### config.mk
export PLATFORM = asap7
export DESIGN_NAME = addsub_serial
export DESIGN_NICKNAME = d
export VERILOG_FILES = /design/src/rtl/addsub_serial.sv
export SDC_FILE = /design/constraint.sdc
export NUM_CORES = 1
export LEC_CHECK = 0
export ABC_AREA = 1
export BUFFER_PORTS_ARGS = -buffer_cell BUFx2_ASAP7_75t_R
export CAP_MARGIN = 20
export CORE_MARGIN = 1.5
export CORE_UTILIZATION = 25
export CORNER = BC
export DETAILED_ROUTE_END_ITERATION = 10
export MAX_ROUTING_LAYER = M5
export PLACE_DENSITY = 0.52
export SYNTH_ARGS = -nofsm -noshare
export SYNTH_HDL_FRONTEND = slang
export SYNTH_SLANG_ARGS = --single-unit
### constraint.sdc
# times in ps, capacitances in fF
create_clock -name clk -period 450 [get_ports clk]
set_input_delay 45 -clock clk [delete_from_list [all_inputs] [get_ports clk]]
set_output_delay 45 -clock clk [all_outputs]
set_load 1 [all_outputs]
### src/rtl/addsub_serial.sv
// ---------------------------------------------------------------------------
// addsub_serial
// Multi-cycle two's-complement adder/subtractor. Each RUN cycle adds one
// CHUNK-bit slice of the operands and keeps the carry between slices in a
// register, so a WIDTH-bit operation takes WIDTH/CHUNK compute cycles.
//
// Ports:
//   clk        clock, all state changes on the rising edge
//   rst        synchronous active-high reset
//   in_valid   operand request valid
//   in_ready   block is idle and can take operands
//   se         0 = A+B, 1 = A-B (sampled on accept)
//   A, B       operands (sampled on accept)
//   out_valid  result available
//   out_ready  consumer takes the result
//   S          result modulo 2^WIDTH
//   C          carry out of the MSB (for subtract, 1 = no borrow)
//   V          signed overflow
//   Z          S == 0
//   N          S[WIDTH-1]
// ---------------------------------------------------------------------------
module addsub_serial #(
    parameter int WIDTH = 16,
    parameter int CHUNK = 4
) (
    input  logic             clk,
    input  logic             rst,
    input  logic             in_valid,
    output logic             in_ready,
    input  logic             se,
    input  logic [WIDTH-1:0] A,
    input  logic [WIDTH-1:0] B,
    output logic             out_valid,
    input  logic             out_ready,
    output logic [WIDTH-1:0] S,
    output logic             C,
    output logic             V,
    output logic             Z,
    output logic             N
);

    localparam int NCHUNK = WIDTH / CHUNK;
    localparam int CW     = (NCHUNK > 1) ? $clog2(NCHUNK) : 1;

    generate
        if (WIDTH < 2 || CHUNK < 1 || CHUNK > WIDTH || (WIDTH % CHUNK) != 0) begin : g_param_check
            $error("addsub_serial: illegal WIDTH/CHUNK combination");
        end
    endgenerate

    typedef enum logic [1:0] {
        IDLE = 2'd0,
        RUN  = 2'd1,
        DONE = 2'd2
    } state_t;

    state_t           state_reg, state_next;
    logic [WIDTH-1:0] a_reg, a_next;
    logic [WIDTH-1:0] b_reg, b_next;      // B already inverted for subtract
    logic [WIDTH-1:0] s_reg, s_next;
    logic             carry_reg, carry_next;
    logic [CW-1:0]    cnt_reg, cnt_next;
    logic             c_reg, c_next;
    logic             v_reg, v_next;
    logic             z_reg, z_next;
    logic             n_reg, n_next;

    // Slice views of the latched operands, selected by the chunk counter.
    logic [CHUNK-1:0] a_chunk [NCHUNK];
    logic [CHUNK-1:0] b_chunk [NCHUNK];
    logic [CHUNK-1:0] a_slice;
    logic [CHUNK-1:0] b_slice;
    logic [CHUNK:0]   slice_sum;
    logic [WIDTH-1:0] s_run;
    logic             last_chunk;

    genvar gi;
    generate
        for (gi = 0; gi < NCHUNK; gi++) begin : g_chunk
            assign a_chunk[gi] = a_reg[gi*CHUNK +: CHUNK];
            assign b_chunk[gi] = b_reg[gi*CHUNK +: CHUNK];
            // Only the slice addressed by the counter takes the new sum;
            // the other slices keep what earlier cycles wrote.
            assign s_run[gi*CHUNK +: CHUNK] = (cnt_reg == CW'(gi)) ? slice_sum[CHUNK-1:0]
                                                                   : s_reg[gi*CHUNK +: CHUNK];
        end
    endgenerate

    assign a_slice    = a_chunk[cnt_reg];
    assign b_slice    = b_chunk[cnt_reg];
    assign slice_sum  = {1'b0, a_slice} + {1'b0, b_slice} + {{CHUNK{1'b0}}, carry_reg};
    assign last_chunk = (cnt_reg == CW'(NCHUNK - 1));

    always_ff @(posedge clk) begin
        if (rst) begin
            state_reg <= IDLE;
            a_reg     <= '0;
            b_reg     <= '0;
            s_reg     <= '0;
            carry_reg <= 1'b0;
            cnt_reg   <= '0;
            c_reg     <= 1'b0;
            v_reg     <= 1'b0;
            z_reg     <= 1'b0;
            n_reg     <= 1'b0;
        end else begin
            state_reg <= state_next;
            a_reg     <= a_next;
            b_reg     <= b_next;
            s_reg     <= s_next;
            carry_reg <= carry_next;
            cnt_reg   <= cnt_next;
            c_reg     <= c_next;
            v_reg     <= v_next;
            z_reg     <= z_next;
            n_reg     <= n_next;
        end
    end

    always_comb begin
        state_next = state_reg;
        a_next     = a_reg;
        b_next     = b_reg;
        s_next     = s_reg;
        carry_next = carry_reg;
        cnt_next   = cnt_reg;
        c_next     = c_reg;
        v_next     = v_reg;
        z_next     = z_reg;
        n_next     = n_reg;
        in_ready   = 1'b0;
        out_valid  = 1'b0;

        case (state_reg)
            IDLE: begin
                in_ready = 1'b1;
                if (in_valid) begin
                    // Subtract is A + ~B + 1: invert B here and seed the carry.
                    a_next     = A;
                    b_next     = B ^ {WIDTH{se}};
                    carry_next = se;
                    cnt_next   = '0;
                    state_next = RUN;
                end
            end
            RUN: begin
                s_next     = s_run;
                carry_next = slice_sum[CHUNK];
                cnt_next   = cnt_reg + CW'(1);
                if (last_chunk) begin
                    c_next     = slice_sum[CHUNK];
                    // Carry-in XOR carry-out of the MSB equals "operand signs
                    // agree but result sign differs".
                    v_next     = (a_reg[WIDTH-1] == b_reg[WIDTH-1]) &&
                                 (s_run[WIDTH-1] != a_reg[WIDTH-1]);
                    z_next     = (s_run == '0);
                    n_next     = s_run[WIDTH-1];
                    state_next = DONE;
                end
            end
            DONE: begin
                out_valid = 1'b1;
                if (out_ready) begin
                    state_next = IDLE;
                end
            end
            default: begin
                state_next = IDLE;
            end
        endcase
    end

    assign S = s_reg;
    assign C = c_reg;
    assign V = v_reg;
    assign Z = z_reg;
    assign N = n_reg;

endmodule

### asap7_excerpts/config.mk
# From asap7/config.mk (excerpt)
# A value set with ?= is a default, which the design's own settings replace.
export DONT_USE_CELLS          = *x1p*_ASAP7* *xp*_ASAP7*
export DONT_USE_CELLS          += SDF* ICG*
export IO_PLACER_H             ?= M4
export IO_PLACER_V             ?= M5
export PLACE_DENSITY ?= 0.60
export MIN_ROUTING_LAYER       ?= M2
export MIN_CLK_ROUTING_LAYER   ?= M4
export MAX_ROUTING_LAYER       ?= M7
### asap7_excerpts/tech.lef
# From asap7/lef/asap7_tech_1x_201209.lef (excerpt)
LAYER M2
  TYPE ROUTING ;
  DIRECTION HORIZONTAL ;
  WIDTH 0.018 ;
  PITCH 0.045 0.036 ;
END M2
LAYER M3
  TYPE ROUTING ;
  DIRECTION VERTICAL ;
  PITCH 0.036 ;
  WIDTH 0.018 ;
END M3
LAYER M4
  TYPE ROUTING ;
  DIRECTION HORIZONTAL ;
  PITCH 0.048 ;
  WIDTH 0.024 ;
END M4
LAYER M5
  TYPE ROUTING ;
  DIRECTION VERTICAL ;
  PITCH 0.048 ;
  WIDTH 0.024 ;
END M5
LAYER M6
  TYPE ROUTING ;
  DIRECTION HORIZONTAL ;
  PITCH 0.064 ;
  WIDTH 0.032 ;
END M6
LAYER M7
  TYPE ROUTING ;
  DIRECTION VERTICAL ;
  PITCH 0.064 ;
  WIDTH 0.032 ;
  TYPE ROUTING ;
  DIRECTION VERTICAL ;
END M7
# From asap7/lef/asap7sc7p5t_28_R_1x_220121a.lef (excerpt)
SITE asap7sc7p5t
  CLASS CORE ;
  SIZE 0.054 BY 0.270 ;
END asap7sc7p5t
### asap7_excerpts/setRC.tcl
# From asap7/setRC.tcl (excerpt)
# kohm/um and fF/um, for estimates until the routed wires are extracted.
set_layer_rc -layer M2 -resistance 4.62311E-02 -capacitance 1.84542E-01
set_layer_rc -layer M3 -resistance 3.63251E-02 -capacitance 1.53955E-01
set_layer_rc -layer M4 -resistance 2.03083E-02 -capacitance 1.89434E-01
set_layer_rc -layer M5 -resistance 1.93005E-02 -capacitance 1.71593E-01
set_layer_rc -layer M6 -resistance 1.18619E-02 -capacitance 1.76146E-01
set_layer_rc -layer M7 -resistance 1.25311E-02 -capacitance 1.47030E-01
set_wire_rc -signal -resistance 3.23151E-02 -capacitance 1.73323E-01
set_wire_rc -clock -resistance 5.13971E-02 -capacitance 1.44549E-01
### asap7_excerpts/cells.lib
/* An excerpt, not the whole library; the values are those that the flow read. Cells: for some kinds
   of gate, the type with the most instances after synthesis of run 1. Some cells of the worst setup
   path after synthesis of run 1 are included. Delay tables are given for some arcs of that path,
   cut to the rows and columns near its slews and loads. Where several tables fit an arc's edges,
   the slowest sets its delay; tables that set no delay on this path are left out. The other tables
   are samples, cut to their first index points. Units and nominal conditions, the same in each
   file, are given once. Everything else is left out. */
/* asap7/lib/NLDM/asap7sc7p5t_AO_RVT_FF_nldm_211120.lib.gz */
library (asap7sc7p5t_AO_RVT_FF_nldm_211120) {
  delay_model : table_lookup;
  capacitive_load_unit (1,ff);
  leakage_power_unit : "1pW";
  time_unit : "1ps";
  voltage_unit : "1V";
  nom_temperature : 0;
  nom_voltage : 0.77;
  operating_conditions (PVT_0P77V_0C) {
    process : 1;
    temperature : 0;
    voltage : 0.77;
  }
  lu_table_template (delay_template_7x7_x1) {
    variable_1 : input_net_transition;
    variable_2 : total_output_net_capacitance;
  }
  cell (AO21x1_ASAP7_75t_R) {
    area : 0.08748;
    pin (Y) {
      direction : output;
      function : "(A1 * A2) + (B)";
      max_capacitance : 46.08;
      timing () {
        related_pin : "B";
        timing_sense : positive_unate;
        timing_type : combinational;
        when : "(!A1 * A2)";
        cell_rise (delay_template_7x7_x1) {
          index_1 ("10, 20");
          index_2 ("0.72, 1.44, 2.88, 5.76");
          values ( \
            "11.8318, 13.9384, 17.8686, 25.4949", \
            "13.9533, 16.1035, 20.0729, 27.7224" \
          );
        }
      }
    }
    pin (A1) {
      direction : input;
      capacitance : 0.620008;
      rise_capacitance : 0.620008;
      fall_capacitance : 0.611597;
    }
    pin (A2) {
      direction : input;
      capacitance : 0.634173;
      rise_capacitance : 0.634173;
      fall_capacitance : 0.634001;
    }
    pin (B) {
      direction : input;
      capacitance : 0.634463;
      rise_capacitance : 0.626818;
      fall_capacitance : 0.634463;
    }
  }
}
/* asap7/lib/NLDM/asap7sc7p5t_INVBUF_RVT_FF_nldm_220122.lib.gz */
library (asap7sc7p5t_INVBUF_RVT_FF_nldm_211120) {
  lu_table_template (delay_template_7x7_x1) {
    variable_1 : input_net_transition;
    variable_2 : total_output_net_capacitance;
  }
  cell (BUFx12f_ASAP7_75t_R) {
    area : 0.26244;
    pin (Y) {
      direction : output;
      function : "A";
      max_capacitance : 368.64;
      timing () {
        related_pin : "A";
        timing_sense : positive_unate;
        timing_type : combinational;
        cell_fall (delay_template_7x7_x1) {
          index_1 ("10, 20, 40, 80");
          index_2 ("11.52, 23.04, 46.08");
          values ( \
            "15.603, 18.5397, 23.7199", \
            "18.6264, 21.5805, 26.7748", \
            "23.0763, 26.1282, 31.413", \
            "29.3252, 32.5475, 37.9913" \
          );
        }
      }
    }
    pin (A) {
      direction : input;
      capacitance : 2.60175;
      rise_capacitance : 2.60175;
      fall_capacitance : 2.59691;
    }
  }
  cell (INVx1_ASAP7_75t_R) {
    area : 0.04374;
    leakage_power () {
      value : 32.6162;
    }
    pin (Y) {
      direction : output;
      function : "!A";
      max_capacitance : 46.08;
    }
    pin (A) {
      direction : input;
      capacitance : 0.683716;
      rise_capacitance : 0.683678;
      fall_capacitance : 0.683716;
    }
  }
}
/* asap7/lib/NLDM/asap7sc7p5t_OA_RVT_FF_nldm_211120.lib.gz */
library (asap7sc7p5t_OA_RVT_FF_nldm_211120) {
  lu_table_template (delay_template_7x7_x1) {
    variable_1 : input_net_transition;
    variable_2 : total_output_net_capacitance;
  }
  cell (OA21x2_ASAP7_75t_R) {
    area : 0.10206;
    leakage_power () {
      value : 118.393;
    }
    pin (Y) {
      direction : output;
      function : "(A1 * B) + (A2 * B)";
      max_capacitance : 92.16;
    }
    pin (A1) {
      direction : input;
      capacitance : 0.618357;
      rise_capacitance : 0.61012;
      fall_capacitance : 0.618357;
    }
    pin (A2) {
      direction : input;
      capacitance : 0.64849;
      rise_capacitance : 0.64849;
      fall_capacitance : 0.648421;
    }
    pin (B) {
      direction : input;
      capacitance : 0.636321;
      rise_capacitance : 0.636321;
      fall_capacitance : 0.629252;
    }
  }
  cell (OAI21x1_ASAP7_75t_R) {
    area : 0.11664;
    pin (Y) {
      direction : output;
      function : "(!A1 * !A2) + (!B)";
      max_capacitance : 46.08;
      timing () {
        related_pin : "A1";
        timing_sense : negative_unate;
        timing_type : combinational;
        cell_rise (delay_template_7x7_x1) {
          index_1 ("10, 20");
          index_2 ("0.72, 1.44, 2.88");
          values ( \
            "9.12952, 11.0154, 14.7337", \
            "11.6419, 13.9745, 17.9575" \
          );
        }
      }
    }
    pin (A1) {
      direction : input;
      capacitance : 1.23921;
      rise_capacitance : 1.23921;
      fall_capacitance : 1.22492;
    }
    pin (A2) {
      direction : input;
      capacitance : 1.07892;
      rise_capacitance : 1.07761;
      fall_capacitance : 1.07892;
    }
    pin (B) {
      direction : input;
      capacitance : 1.37889;
      rise_capacitance : 1.37827;
      fall_capacitance : 1.37889;
    }
  }
}
/* asap7/lib/NLDM/asap7sc7p5t_SIMPLE_RVT_FF_nldm_211120.lib.gz */
library (asap7sc7p5t_SIMPLE_RVT_FF_nldm_250407) {
  lu_table_template (delay_template_7x7) {
    variable_1 : input_net_transition;
    variable_2 : total_output_net_capacitance;
  }
  cell (FAx1_ASAP7_75t_R) {
    area : 0.20412;
    pin (CON) {
      direction : output;
      function : "(!A * !B) + (!A * !CI) + (!B * !CI)";
      max_capacitance : 46.08;
      timing () {
        related_pin : "B";
        timing_sense : negative_unate;
        timing_type : combinational;
        when : "(!A * CI)";
        cell_rise (delay_template_7x7) {
          index_1 ("5, 10, 20");
          index_2 ("0.72, 1.44");
          values ( \
            "14.9759, 18.8182", \
            "16.3148, 20.2073", \
            "19.2649, 23.1567" \
          );
        }
      }
    }
    pin (SN) {
      direction : output;
      function : "(A * B * !CI) + (A * !B * CI) + (!A * B * CI) + (!A * !B * !CI)";
      max_capacitance : 46.08;
    }
    pin (A) {
      direction : input;
      capacitance : 2.04328;
      rise_capacitance : 2.04328;
      fall_capacitance : 2.0414;
    }
    pin (B) {
      direction : input;
      capacitance : 2.24198;
      rise_capacitance : 2.23871;
      fall_capacitance : 2.24198;
    }
    pin (CI) {
      direction : input;
      capacitance : 1.65129;
      rise_capacitance : 1.64904;
      fall_capacitance : 1.65129;
    }
  }
  cell (NAND2x1_ASAP7_75t_R) {
    area : 0.08748;
    cell_leakage_power : 73.0228;
    leakage_power () {
      value : 73.0228;
    }
    pin (Y) {
      direction : output;
      function : "(!A) + (!B)";
      max_capacitance : 46.08;
      timing () {
        related_pin : "B";
        timing_sense : negative_unate;
        timing_type : combinational;
        cell_rise (delay_template_7x7) {
          index_1 ("10, 20, 40");
          index_2 ("5.76, 11.52");
          values ( \
            "21.6295, 36.8554", \
            "25.0184, 40.2995", \
            "31.8865, 47.2529" \
          );
        }
      }
    }
    pin (A) {
      direction : input;
      capacitance : 1.07898;
      rise_capacitance : 1.07898;
      fall_capacitance : 1.04531;
    }
    pin (B) {
      direction : input;
      capacitance : 1.08055;
      rise_capacitance : 1.07894;
      fall_capacitance : 1.08055;
    }
  }
  cell (NOR2x1_ASAP7_75t_R) {
    area : 0.08748;
    pin (Y) {
      direction : output;
      function : "(!A * !B)";
      max_capacitance : 46.08;
      timing () {
        related_pin : "A";
        timing_sense : negative_unate;
        timing_type : combinational;
        cell_rise (delay_template_7x7) {
          index_1 ("20, 40");
          index_2 ("0.72, 1.44, 2.88");
          values ( \
            "9.68593, 12.0373, 16.2116", \
            "11.8207, 14.7139, 19.708" \
          );
        }
      }
    }
    pin (A) {
      direction : input;
      capacitance : 1.08944;
      rise_capacitance : 1.05275;
      fall_capacitance : 1.08944;
    }
    pin (B) {
      direction : input;
      capacitance : 1.10419;
      rise_capacitance : 1.10419;
      fall_capacitance : 1.10223;
    }
  }
  cell (OR4x1_ASAP7_75t_R) {
    area : 0.10206;
    pin (Y) {
      direction : output;
      function : "(A) + (B) + (C) + (D)";
      max_capacitance : 46.08;
      timing () {
        related_pin : "D";
        timing_sense : positive_unate;
        timing_type : combinational;
        cell_fall (delay_template_7x7) {
          index_1 ("5, 10, 20");
          index_2 ("0.72, 1.44");
          values ( \
            "25.4774, 28.3551", \
            "26.2724, 29.148", \
            "27.7786, 30.6621" \
          );
        }
      }
    }
    pin (A) {
      direction : input;
      capacitance : 0.65693;
      rise_capacitance : 0.65693;
      fall_capacitance : 0.65538;
    }
    pin (B) {
      direction : input;
      capacitance : 0.613645;
      rise_capacitance : 0.602144;
      fall_capacitance : 0.613645;
    }
    pin (C) {
      direction : input;
      capacitance : 0.612334;
      rise_capacitance : 0.599666;
      fall_capacitance : 0.612334;
    }
    pin (D) {
      direction : input;
      capacitance : 0.630443;
      rise_capacitance : 0.61667;
      fall_capacitance : 0.630443;
    }
  }
}
/* asap7/lib/NLDM/asap7sc7p5t_SEQ_RVT_FF_nldm_220123.lib */
library (asap7sc7p5t_SEQ_RVT_FF_nldm_220123) {
  power_lut_template (passive_power_template_7x1) {
    variable_1 : input_transition_time;
  }
  cell (DFFHQNx1_ASAP7_75t_R) {
    area : 0.2916;
    leakage_power () {
      value : 150.698;
    }
    pin (QN) {
      direction : output;
      function : "IQN";
      max_capacitance : 46.08;
    }
    pin (CLK) {
      direction : input;
      capacitance : 0.52201;
      rise_capacitance : 0.517449;
      fall_capacitance : 0.52201;
      internal_power () {
        when : "(!D * !QN)";
        fall_power (passive_power_template_7x1) {
          index_1 ("5, 10, 20");
          values ( \
            "0.729938, 0.724046, 0.718802" \
          );
        }
      }
    }
    pin (D) {
      direction : input;
      capacitance : 0.62135;
      rise_capacitance : 0.62135;
      fall_capacitance : 0.619256;
    }
    ff (IQN,IQNN) {
      clocked_on : "CLK";
      next_state : "!D";
    }
  }
}
=== Use of the excerpt's cells after synthesis of run 1 ===
{| class="wikitable"
|+ Instances and area
! cell type !! number !! area of all instances (µm²)
|-
| INVx1 || 65 || 2.843
|-
| DFFHQNx1 || 57 || 16.621
|-
| OA21x2 || 53 || 5.409
|-
| NAND2x1 || 36 || 3.149
|-
| NOR2x1 || 30 || 2.624
|-
| AO21x1 || 16 || 1.400
|-
| OAI21x1 || 8 || 0.933
|-
| OR4x1 || 3 || 0.306
|-
| BUFx12f || 2 || 0.525
|-
| FAx1 || 2 || 0.408
|-
| other types (21) || 108 || 12.918
|-
| all cells || 380 || 47.137
|}

=== Worst setup path after synthesis of run 1, arc by arc ===
Ideal clock, no wire load.

* Path kind: register to register
* Launch clock arrival: 0.0 ps

{| class="wikitable"
|+ Arcs
! cell type !! arc !! edge in and out !! slew at the input (ps) !! output load (fF) !! cell delay (ps)
|-
| DFFHQNx1 || CLK -> QN || rise -> fall || 0.0 || 2.60 || 38.9
|-
| BUFx12f || A -> Y || fall -> fall || 23.3 || 12.75 || 19.7
|-
| NAND2x1 || B -> Y || fall -> rise || 10.4 || 7.05 || 25.2
|-
| INVx1 || A -> Y || rise -> fall || 47.3 || 3.21 || 20.7
|-
| AO22x1 || B1 -> Y || fall -> fall || 25.9 || 0.53 || 23.4
|-
| AO221x2 || C -> Y || fall -> fall || 7.6 || 2.24 || 27.8
|-
| FAx1 || B -> CON || fall -> rise || 12.5 || 0.68 || 16.8
|-
| INVx1 || A -> Y || rise -> fall || 25.5 || 4.39 || 19.4
|-
| FAx1 || CI -> SN || fall -> rise || 26.2 || 1.76 || 43.9
|-
| INVx1 || A -> Y || rise -> fall || 43.9 || 2.79 || 18.8
|-
| NOR2x1 || A -> Y || fall -> rise || 23.4 || 0.63 || 9.7
|-
| AO21x1 || B -> Y || rise -> rise || 13.4 || 2.17 || 16.7
|-
| NAND2x1 || A -> Y || rise -> fall || 16.7 || 0.63 || 7.0
|-
| OR4x1 || D -> Y || fall -> fall || 8.4 || 1.24 || 28.1
|-
| AOI21x1 || B -> Y || fall -> rise || 12.6 || 1.38 || 11.6
|-
| NAND3x1 || B -> Y || rise -> fall || 14.8 || 1.22 || 9.2
|-
| OAI21x1 || A1 -> Y || fall -> rise || 11.9 || 0.62 || 9.3
|}

* Arrival time: 346.4 ps
* Data required time: 434.9 ps
* Setup slack: 88.5 ps

==> results by stage, run 1 <==
Status:
- The run finished with clean final reports.

Synth:
- The async set or reset register ratio after synthesis is 0%.
- The cell with the most instances after synthesis is INVx1.
- When the netlist entered floorplanning its net count stood at 419.
- Sorting the synthesized cells by how often they occur yields INVx1 (65), DFFHQNx1 (57), OA21x2 (53), NAND2x1 (36), NOR2x1 (30).
- In this run, distinct cell masters in the synthesized netlist total 31.
- The largest total area in the synthesized netlist belongs to DFFHQNx1.
- In the synthesized netlist, the number of instances is 380.
- In this run the biggest area consumer among cell types represents 35.3% of the synthesized area.
- The mean post-synth cell area is 0.124 um^2.
- The register bit count reported by yosys is 57.
- The combined area of all synthesized cells is 47.1 um^2.
- The number of warnings reported in the yosys synthesis log is 1.
- Sorting the synthesized cells by area gives the leading types as DFFHQNx1 (35%), OA21x2 (11%), NAND2x1 (6.7%).
- Sequential cells were found to cover 35.3% of the synthesized design area.
- The most used flip-flop cell after synthesis is DFFHQNx1.

Final layout:
- The non-filler instance count after layout is 536.
- Counting the fill cells in the layout gives 902.
- At the end of the flow the core is filled with cells to 29.7%.
- The number of antenna diodes is 0.
- The ratio of cells with drive above 1 in the final layout is 42.0%.
- The final net count is 470.
- The layout overhead on the synthesized area is 16.7%.

Die:
- For this design the top-level I/O count stands at 59.
- The number of placement rows is 50.
- Measured along the x axis, the die boundary spans 16.7 um.
- The total area inside the core boundary comes to 185 um^2.
- The floorplan step defined a die boundary enclosing 280 um^2.
- The starting density of the core is 25.5%.
- The die height is 16.7 um.

Global routing:
- The number of global-route vias before repair is 3067.
- Entering global routing, the biggest net connects 46 pins.
- The aggregate global-route resource usage is 5.92%.
- The wire length of the first global-routing pass is 1600 um.
- The global route total overflow is 0.

Clock network:
- Once the clock tree was built, the setup fixing pass inserted 0 buffers.
- The longest clock path from root to sink contains 2 buffers.
- The clock insertion delay at the later pin of the skew report is 46 ps.
- TritonCTS built the clock tree.
- The number of resized instances in the post-cts repair step is 0.
- The clock tree synthesis step divided the H-tree into 3 levels.
- Clock-pin slew was measured on the worst setup and hold paths at 16 ps.
- Buffers inserted to repair hold after CTS numbered 0.
- The number of clock buffers inserted by TritonCTS is 9.
- CTS saw 57 sinks.
- Clock tree synthesis selected as its root buffer the cell BUFx4.

Detailed routing:
- After detailed routing, the average wire length per cell comes to 1.94 um.
- The sum of routed wire length over all layers is 1040 um.
- The DRC violation count after routing is 0.
- The via density per instance is 5.94.
- In this run the remaining antenna-violating nets after routing total 0.
- The total number of vias is 3183.
- The pre-antenna-repair detailed-routing pass consisted of 2 iterations.
- The number of DRC markers after the initial detailed-route iteration is 78.

Place:
- The count of input and output buffers is 58.
- The congestion estimate from routability-driven global placement came to 0.552.
- The placed cell count is 520.
- The half-perimeter wire length after placement is 813 um.

Timing:
- The remaining max-slew budget at the tightest pin is 34.5%.
- The worst hold slack after final layout is 13.1 ps.
- The post-layout minimum cycle time is 389 ps.
- The hold violation count in the final report is 0.
- Setup violations remaining at the end of the flow were counted as 0.
- The transition at the pin with the smallest max-transition slack is 210 ps.
- Based on the critical path, the design can be clocked at up to 2.57 GHz.
- The post-route fraction of the period consumed by the critical path is 86.5%.
- The count of pins over their slew limit is 0.
- The clock arrives with 2.97 ps of skew.
- Setup repair after global routing left no endpoint under its margin.
- The accumulated negative setup slack is 0 ps.

Critical path:
- STA classifies the critical path startpoint as a register.
- The worst register-to-register path begins at cnt_reg[1].
- The worst setup path is captured at a register.
- Setup slack on the worst reg-to-reg path comes out at 61 ps.
- For the worst setup path, the data arrival time is 426 ps.
- The critical path ends at Z.
- The number of cells on the worst reg-to-reg path is 14.
- The type of the setup path with the least slack is reg2reg.
- The required time of the critical path is 487 ps.
- Along the worst path, the maximum fanout reaches 8.
- The launch point of the worst path is cnt_reg[1].
- In this run the critical register-to-register path is captured at Z.

Power:
- The total leakage power is 34.4 nW.
- The worst-case IR drop observed on VDD is 1.93 mV.
- Overall power consumption after layout is estimated at 592 uW.
- The power per cell area is 10800 nW/um^2.

Job:
- The tool flagged a number of max-cap violations equal to 0.

Hold path:
- The class of the most critical hold timing path is in2reg.
==> metrics by stage <==
step                instance area, um^2  worst slack (ps)
finish                             55.0              60.9
global route                       55.0              43.2
CTS                                55.0              62.4
detailed placement                 52.5              61.2
global placement                   52.5              67.2
floorplan                          47.1              88.5
==> critical path, stage by stage, from the launching register on <==
cell and delay (ps):
DFFHQNx1 71, NAND2x1 49, INVx1 25, AO221x2 32
FAx1 17, INVx1 20, FAx1 47, INVx1 21
NOR2x1 10, AO21x1 17, NAND2x1 7, OR4x1 28
AOI21x1 12, NAND3x1 10, OAI21x1 10
==> where the power goes <==
part / internal, mW / leakage, nW / total, mW / switching, mW
Clock: 0.145 / 2.23 / 0.221 / 0.0752
Sequential: 0.211 / 9.22 / 0.222 / 0.0113
Combinational: 0.0703 / 23.0 / 0.150 / 0.0796
Total: 0.426 / 34.4 / 0.592 / 0.166
==> cell usage in the layout (no fill, tap or decap), drive strengths merged <==
cell type | Yosys | layout
NAND3 | 2 | 2
OAI21 | 8 | 8
OR4 | 3 | 3
OR2 | 1 | 1
OAI22 | 2 | 2
DFFHQN | 57 | 57
AOI21 | 22 | 22
AND3 | 2 | 2
AO22 | 2 | 2
FA | 2 | 2
NAND2 | 36 | 36
AOI22 | 2 | 2
AO21 | 16 | 16
OA211 | 21 | 21
AO221 | 2 | 2
XNOR2 | 18 | 18
AND2 | 8 | 8
NOR3 | 1 | 1
BUF | 21 | 76
INV | 67 | 68
XOR2 | 2 | 2
OA21 | 53 | 53
NOR2 | 32 | 32
==> kinds of logic (layout without fill, tap and decap cells) <==
family                   count (synthesis)  in the layout  synth area share, %
buffers and inverters                   88            144                 10.9
AO/OA/AOI/OAI                          128            128                 29.5
adder cells (fa/ha/maj)                  2              2                0.866
XOR/XNOR                                20             20                 6.87
flip-flops                              57             57                 35.3
AND/OR/NAND/NOR                         85             85                 16.6
==> worst min-delay path by stage <==
stage | from | endpoint | slack (ps) | depth (start not counted)
detailed placement | N | N | 46 | 2
global route | A[13] | a_reg[13] | 10 | 2
global placement | S[14] | S[14] | 46 | 2
floorplan | S[14] | S[14] | 44 | 2
finish | A[9] | a_reg[9] | 13 | 2
CTS | A[8] | a_reg[8] | 12 | 2
==> per-layer routing <==
layer | GRT usage [%] | wire (um) | vias up | part of all wire [%]
M5 | 2.02 | 60 | 0 | 5.8
M2 | 10.1 | 443 | 1696 | 43
M7 | - | 0 | - | 0
M3 | 8.57 | 475 | 115 | 46
M6 | - | 0 | 0 | 0
M1 | - | - | 1322 | -
M4 | 1.62 | 59 | 50 | 5.7
==> area by class of cell <==
cell class / count / area, um^2 / share of cell area, %
Multi-Input combinational cell: 235 / 25.4 / 46.1
Sequential cell: 57 / 16.6 / 30.2
Inverter: 67 / 3.09 / 5.62
Tap cell: 100 / 2.92 / 5.30
Clock inverter: 1 / 0.0729 / 0.133
Timing Repair Buffer: 61 / 4.49 / 8.16
Clock buffer: 15 / 2.45 / 4.45
No activity file was read; power rests on OpenSTA's default activity.
==> inputs of run 2 (changes only) <==
PLACE_DENSITY = 0.49   (was 0.52)
==> results by stage, run 2 (same netlist as run 1, synthesis figures left out) <==
Final layout:
- The post-route netlist has 42.0% of its cells at a drive strength greater than 1.
- The multi-input combinational cells in the finished layout cover a total of 25.4 um^2.
- After filler insertion, the fill cell instance count of the layout stands at 920.
- At the end of the flow, the number of nets in the layout was 470.
- The sequential cells in the finished layout cover a total of 16.6 um^2.
- The most common cell after layout, fill and taps aside is INVx1.
- Measured on the finished design, the core utilization comes to 29.3%.
- The repair_antennas step left the layout with diodes totalling 0.
- In the layout the commonest cells are INVx1 (65), BUFx2 (60), DFFHQNx1 (57).
- The layout overhead on the synthesized area is 15.0%.

Place:
- The half-perimeter wire length after placement is 812 um.
- The final weighted congestion in routability-driven placement is 0.581.
- Port buffering added 58 buffers.

Critical path:
- The nature of the critical path startpoint is a register.
- On the critical path the largest part of the delay comes from simple AND/OR/NAND/NOR gates.
- Of all nets on the critical path, the largest fanout is 10.
- The required time of the critical path is 487 ps.
- The combined buffer and inverter count along the critical path is 4.
- Traced cell by cell, the critical path runs through INVx11 > NAND2x1 > INVx1 > AO221x2 > FAx1 > INVx1 > FAx1 > INVx1 > NOR2x1 > AO21x1 > NAND2x1 > OR4x1 > AOI21x1 > NAND3x1 > OAI21x1.
- Counting stages on the worst path, the most repeated cell is INVx1.
- Data arrives at the worst endpoint at 423 ps.
- For this design, the slowest cell found on the critical path is DFFHQNx1.
- By startpoint and endpoint, the worst setup path is classified as reg2reg.
- The worst stage delay on the critical path is 72 ps.
- The type of destination of the critical path is a register.

Die:
- The width of the die is 16.7 um.
- For this configuration, the core starts out at a cell density of 25.5%.
- The floorplan has 50 rows.
- In this run the count of I/O pins placed on the die edge is 59.
- The die height is 16.7 um.
- The core area is 185 um^2.
- The die outline area is 280 um^2.

Clock network:
- The number of clock buffers added by TritonCTS is 9.
- The number of H-tree branching levels is 3.
- The clock insertion delay at the later pin of the skew report is 46 ps.
- The hold-fix buffer count after cts is 0.
- The clock-pin slew on the worst setup and hold paths is 15 ps.
- The number of post-CTS setup repair buffers is 0.
- The root buffer cell chosen for the clock tree is BUFx4.
- In this run, post-CTS repair resized a total of 0 instances.
- The number of sinks on the clock net is 57.
- The deepest clock path buffer count is 2.
- TritonCTS built the clock tree.

Timing:
- The number of setup violations in the final report is 0.
- The count of pins over their slew limit is 0.
- Setup total negative slack on the finished layout was measured at 0 ps.
- The transition at the pin with the smallest max-transition slack is 204 ps.
- The post-route fraction of the period consumed by the critical path is 85.8%.
- Subtracting the final worst setup slack from the clock period gives 386 ps.
- Setup repair after global routing left no endpoint under its margin.
- Headroom to the max-slew limit came out at 36.1%.
- Across the routed clock network, the largest skew measured is 2.80 ps.
- For this run, the top clock speed supported by timing is 2.59 GHz.
- The hold violation count in the final report is 0.

Detailed routing:
- Detailed routing inserted a total of 3206 vias.
- The via density per instance is 5.98.
- The post-detailed-route count of antenna-violating nets is 0.
- The detailed router finished its first iteration with 80 violations.
- The number of search-and-repair iterations in the first detailed-routing pass is 3.
- The detailed-routed wire length on M3 is 460 um.
- The routed design has 1050 um of wire.
- Dividing the detail-routed wire length by the instance count gives 1.96 um.
- The DRC violation count after routing is 0.
- The routed wire length on M4 is 71 um.
- After detailed routing, the wire length on M2 is 453 um.

Power:
- Dividing total power by cell area gives a power density of 9760 nW/um^2.
- For this design the static power due to leakage is 33.5 nW.
- Across the VDD grid, the largest voltage drop is 1.97 mV.
- The design draws 529 uW.

Global routing:
- Summed over all layers, the global routing overflow is 0.
- Across every metal layer, demand over resource in global routing totals 6.11%.
- The first global-routing pass estimated 1640 um of wire.
- The number of global-route vias before repair was 3075.
- The largest net degree at the start of global routing is 46.

Job:
- The tool flagged a number of max-cap violations equal to 0.

Hold path:
- The class of the most critical hold timing path is in2reg.

Status:
- The flow ran to the end, and the final reports show no timing, DRC or antenna violations.
==> run 2: cell count changes in the layout (fill, tap and decap cells not counted) <==
cell	delta
BUFx12	-1
BUFx4f	+2
BUFx24	-2
BUFx2	+1
==> run 2: cell type report <==
class,count,share of cell area [%]
Multi-Input combinational cell,235,46.8
Sequential cell,57,30.7
Inverter,67,5.70
Clock buffer,15,3.04
Clock inverter,1,0.134
Timing Repair Buffer,61,8.28
Tap cell,100,5.38
==> run 2: per-layer routing <==
layer	up-vias	global-route usage (%)	share of wire, %
M7	-	-	0
M6	0	-	0
M5	0	2.45	6.2
M4	49	1.73	6.8
M3	145	8.51	44
M2	1691	10.5	43
M1	1321	-	-
==> run 2: power by group <==
group | switching (mW) | internal [mW]
clock | 0.0721 | 0.0850
combinational | 0.0797 | 0.0704
sequential | 0.0111 | 0.211
==> run 2: path summary, 6_finish.rpt <==
path               from        to  slack (ps)  cells past startpoint
max          cnt_reg[0]         Z          64                     15
min                A[3]  a_reg[3]          13                      2
max reg2reg  cnt_reg[0]         Z          64                     15
min reg2reg           V         V          46                      2
==> run 2: per-stage QoR <==
stage	hold slack, ps	cell area [um^2]	instances	setup WS [ps]
floorplan	44.1	47.1	380	88.5
global placement	46.0	52.5	520	66.9
detailed placement	46.2	52.5	520	62.7
CTS	10.5	54.2	536	64.7
global route	9.20	54.2	536	51.1
finish	12.6	54.2	536	64.0
==> inputs of run 3 (changes only) <==
CORE_ASPECT_RATIO = 1.1   (was not set)
==> results by stage, run 3 (same netlist as run 1, synthesis figures left out) <==
Clock network:
- In this run the number of H-tree levels came out at 3.
- TritonCTS created 9 clock buffers.
- The number of post-CTS setup repair buffers is 0.
- The tree is rooted in a BUFx4.
- For the worst-skew pair, the clock arrives at the later sink with an insertion delay of 46 ps.
- TritonCTS built the clock tree.
- The clock-pin slew on the worst setup and hold paths is 15 ps.
- The hold-fix buffer count after cts is 0.
- The number of resized instances in the post-cts repair step is 0.
- The deepest clock path buffer count is 2.
- The number of sinks on the clock net is 57.

Final layout:
- In the layout the commonest cells are INVx1 (65), BUFx2 (59), DFFHQNx1 (57).
- After the last flow step, the layout net total stands at 470.
- The number of antenna diodes is 0.
- The post-route netlist has 41.8% of its cells at a drive strength greater than 1.
- The library cell used most frequently in the layout, excluding fill and tap cells, is INVx1.
- Compared with the post-synthesis result, the final layout area differs by 15.3%.

Place:
- The final weighted congestion in routability-driven placement is 0.534.
- The count of input and output buffers is 58.
- OpenSTA, run right after detailed placement, puts the worst setup slack at 63.4 ps.
- The half-perimeter wire length after placement is 807 um.

Hold path:
- The endpoint of the worst hold path is a_reg[8].
- The min-delay analysis places its worst path in the category in2reg.
- The startpoint of the worst hold path is A[8].
- Counting instances, the worst hold path has a depth of 2.

Power:
- Power spread over the standard cell area amounts to 9820 nW/um^2.
- The total leakage power is 33.6 nW.
- The maximum vdd ir drop is 2.10 mV.

Timing:
- The timing-limited maximum frequency is 2.59 GHz.
- Setup total negative slack on the finished layout was measured at 0 ps.
- The transition at the pin with the smallest max-transition slack is 205 ps.
- Setup violations remaining at the end of the flow were counted as 0.
- Setup slack on the critical path of the routed design comes to 64.6 ps.
- Dividing the final minimum period by the clock period gives 85.6%.
- The hold violation count in the final report is 0.
- Setup repair after global routing left no endpoint under its margin.
- The count of pins over their slew limit came to 0.
- In this run the tightest slew margin relative to its limit is 35.9%.
- The routed design could run at a clock period as short as 385 ps.
- The worst clock skew is 2.79 ps.

Die:
- The die outline area is 280 um^2.
- Once the floorplan was initialized, standard cells occupied 25.7% of the core.
- The top-level port count is 59.
- From left edge to right edge, the die measures 16.1 um.
- The number of placement rows is 52.
- The core region is 183 um^2.
- The die height is 17.4 um.

Critical path:
- The destination of the worst register-to-register timing path is Z.
- The nature of the critical path startpoint is a register.
- The number of cells on the worst reg-to-reg path is 14.
- The data arrival time at the worst-slack endpoint is 422 ps.
- The worst setup path is captured at a register.
- The critical path in this run is classified as reg2reg.
- The worst register-to-register path begins at cnt_reg[1].
- The slack of the worst reg-to-reg path is 65 ps.
- The required time of the critical path is 487 ps.
- In this run the worst path has a maximum fanout of 8.

Global routing:
- The global route total overflow is 0.
- Entering global routing, the biggest net connects 46 pins.
- The first global-routing pass estimated 1610 um of wire.
- Across every metal layer, demand over resource in global routing totals 5.92%.
- The number of global-route vias before repair is 3059.

Job:
- Max-cap violations in this run came to 0.

Detailed routing:
- The first detailed-routing pass took 4 iterations.
- The detailed router placed 3179 vias in this run.
- The DRC violation count after routing is 0.
- The detail-routed net length per standard cell is 1.91 um.
- The sum of routed wire length over all layers is 1030 um.
- The number of DRC markers after the initial detailed-route iteration is 43.
- Dividing the detail-routed via count by the number of cells gives 5.90.
- The detail route stage leaves a number of antenna-violating nets equal to 0.

Status:
- The run finished with clean final reports.
## run 3: cell type report
type                       instances  area (um^2)
clock buffer                      14         1.69
clock inverter                     1       0.0729
fill                             901          129
inverter                          67         3.09
multi-input combinational        235         25.4
sequential                        57         16.6
tap                              104         3.03
timing repair buffer              61         4.49
## run 3: how the worst max path moves through the flow
stage,start,endpoint,depth (start not counted),slack [ps]
after floorplan,cnt_reg[0],Z,16,89
after global placement,cnt_reg[1],Z,14,65
after detailed placement,cnt_reg[1],Z,14,63
after CTS,cnt_reg[1],Z,14,64
after global routing,cnt_reg[1],Z,14,49
final,cnt_reg[1],Z,14,65
## run 3: metal layers
layer  global-route usage (%)  vias to the layer above  wire length, um
M1                          -                     1318                -
M2                       10.4                     1697              458
M3                       8.17                      118              450
M4                       1.67                       46               61
M5                       2.14                        0               59
M6                          -                        0                0
M7                          -                        -                0
## run 3: through the flow
step | hold slack, ps | total power, mW | std cells | util (%) | area, um^2
after CTS | 11.9 | 0.539 | 539 | 29.6 | 54.4
after global placement | 46.2 | 0.379 | 524 | 28.7 | 52.6
after floorplan | 44.1 | 0.356 | 380 | - | 47.1
after global routing | 10.3 | 0.551 | 539 | 29.6 | 54.4
final | 13.4 | 0.534 | 539 | 29.6 | 54.4
after detailed placement | 45.7 | 0.379 | 524 | 28.7 | 52.6
## run 3: power breakdown
group / total (mW) / switching, mW / leakage (nW) / internal (mW)
logic: 0.150 / 0.0797 / 23.0 / 0.0703
clock network: 0.162 / 0.0705 / 1.41 / 0.0918
registers: 0.222 / 0.0111 / 9.22 / 0.211
## run 3: critical path, cell delays in order, from the launching register on
cell      delay (ps)
DFFHQNx1          70
NAND2x1           49
INVx1             24
AO221x2           33
FAx1              18
INVx1             20
FAx1              46
INVx1             20
NOR2x1            10
AO21x1            18
NAND2x1            8
OR4x1             28
AOI21x1           12
NAND3x1            9
OAI21x1           10
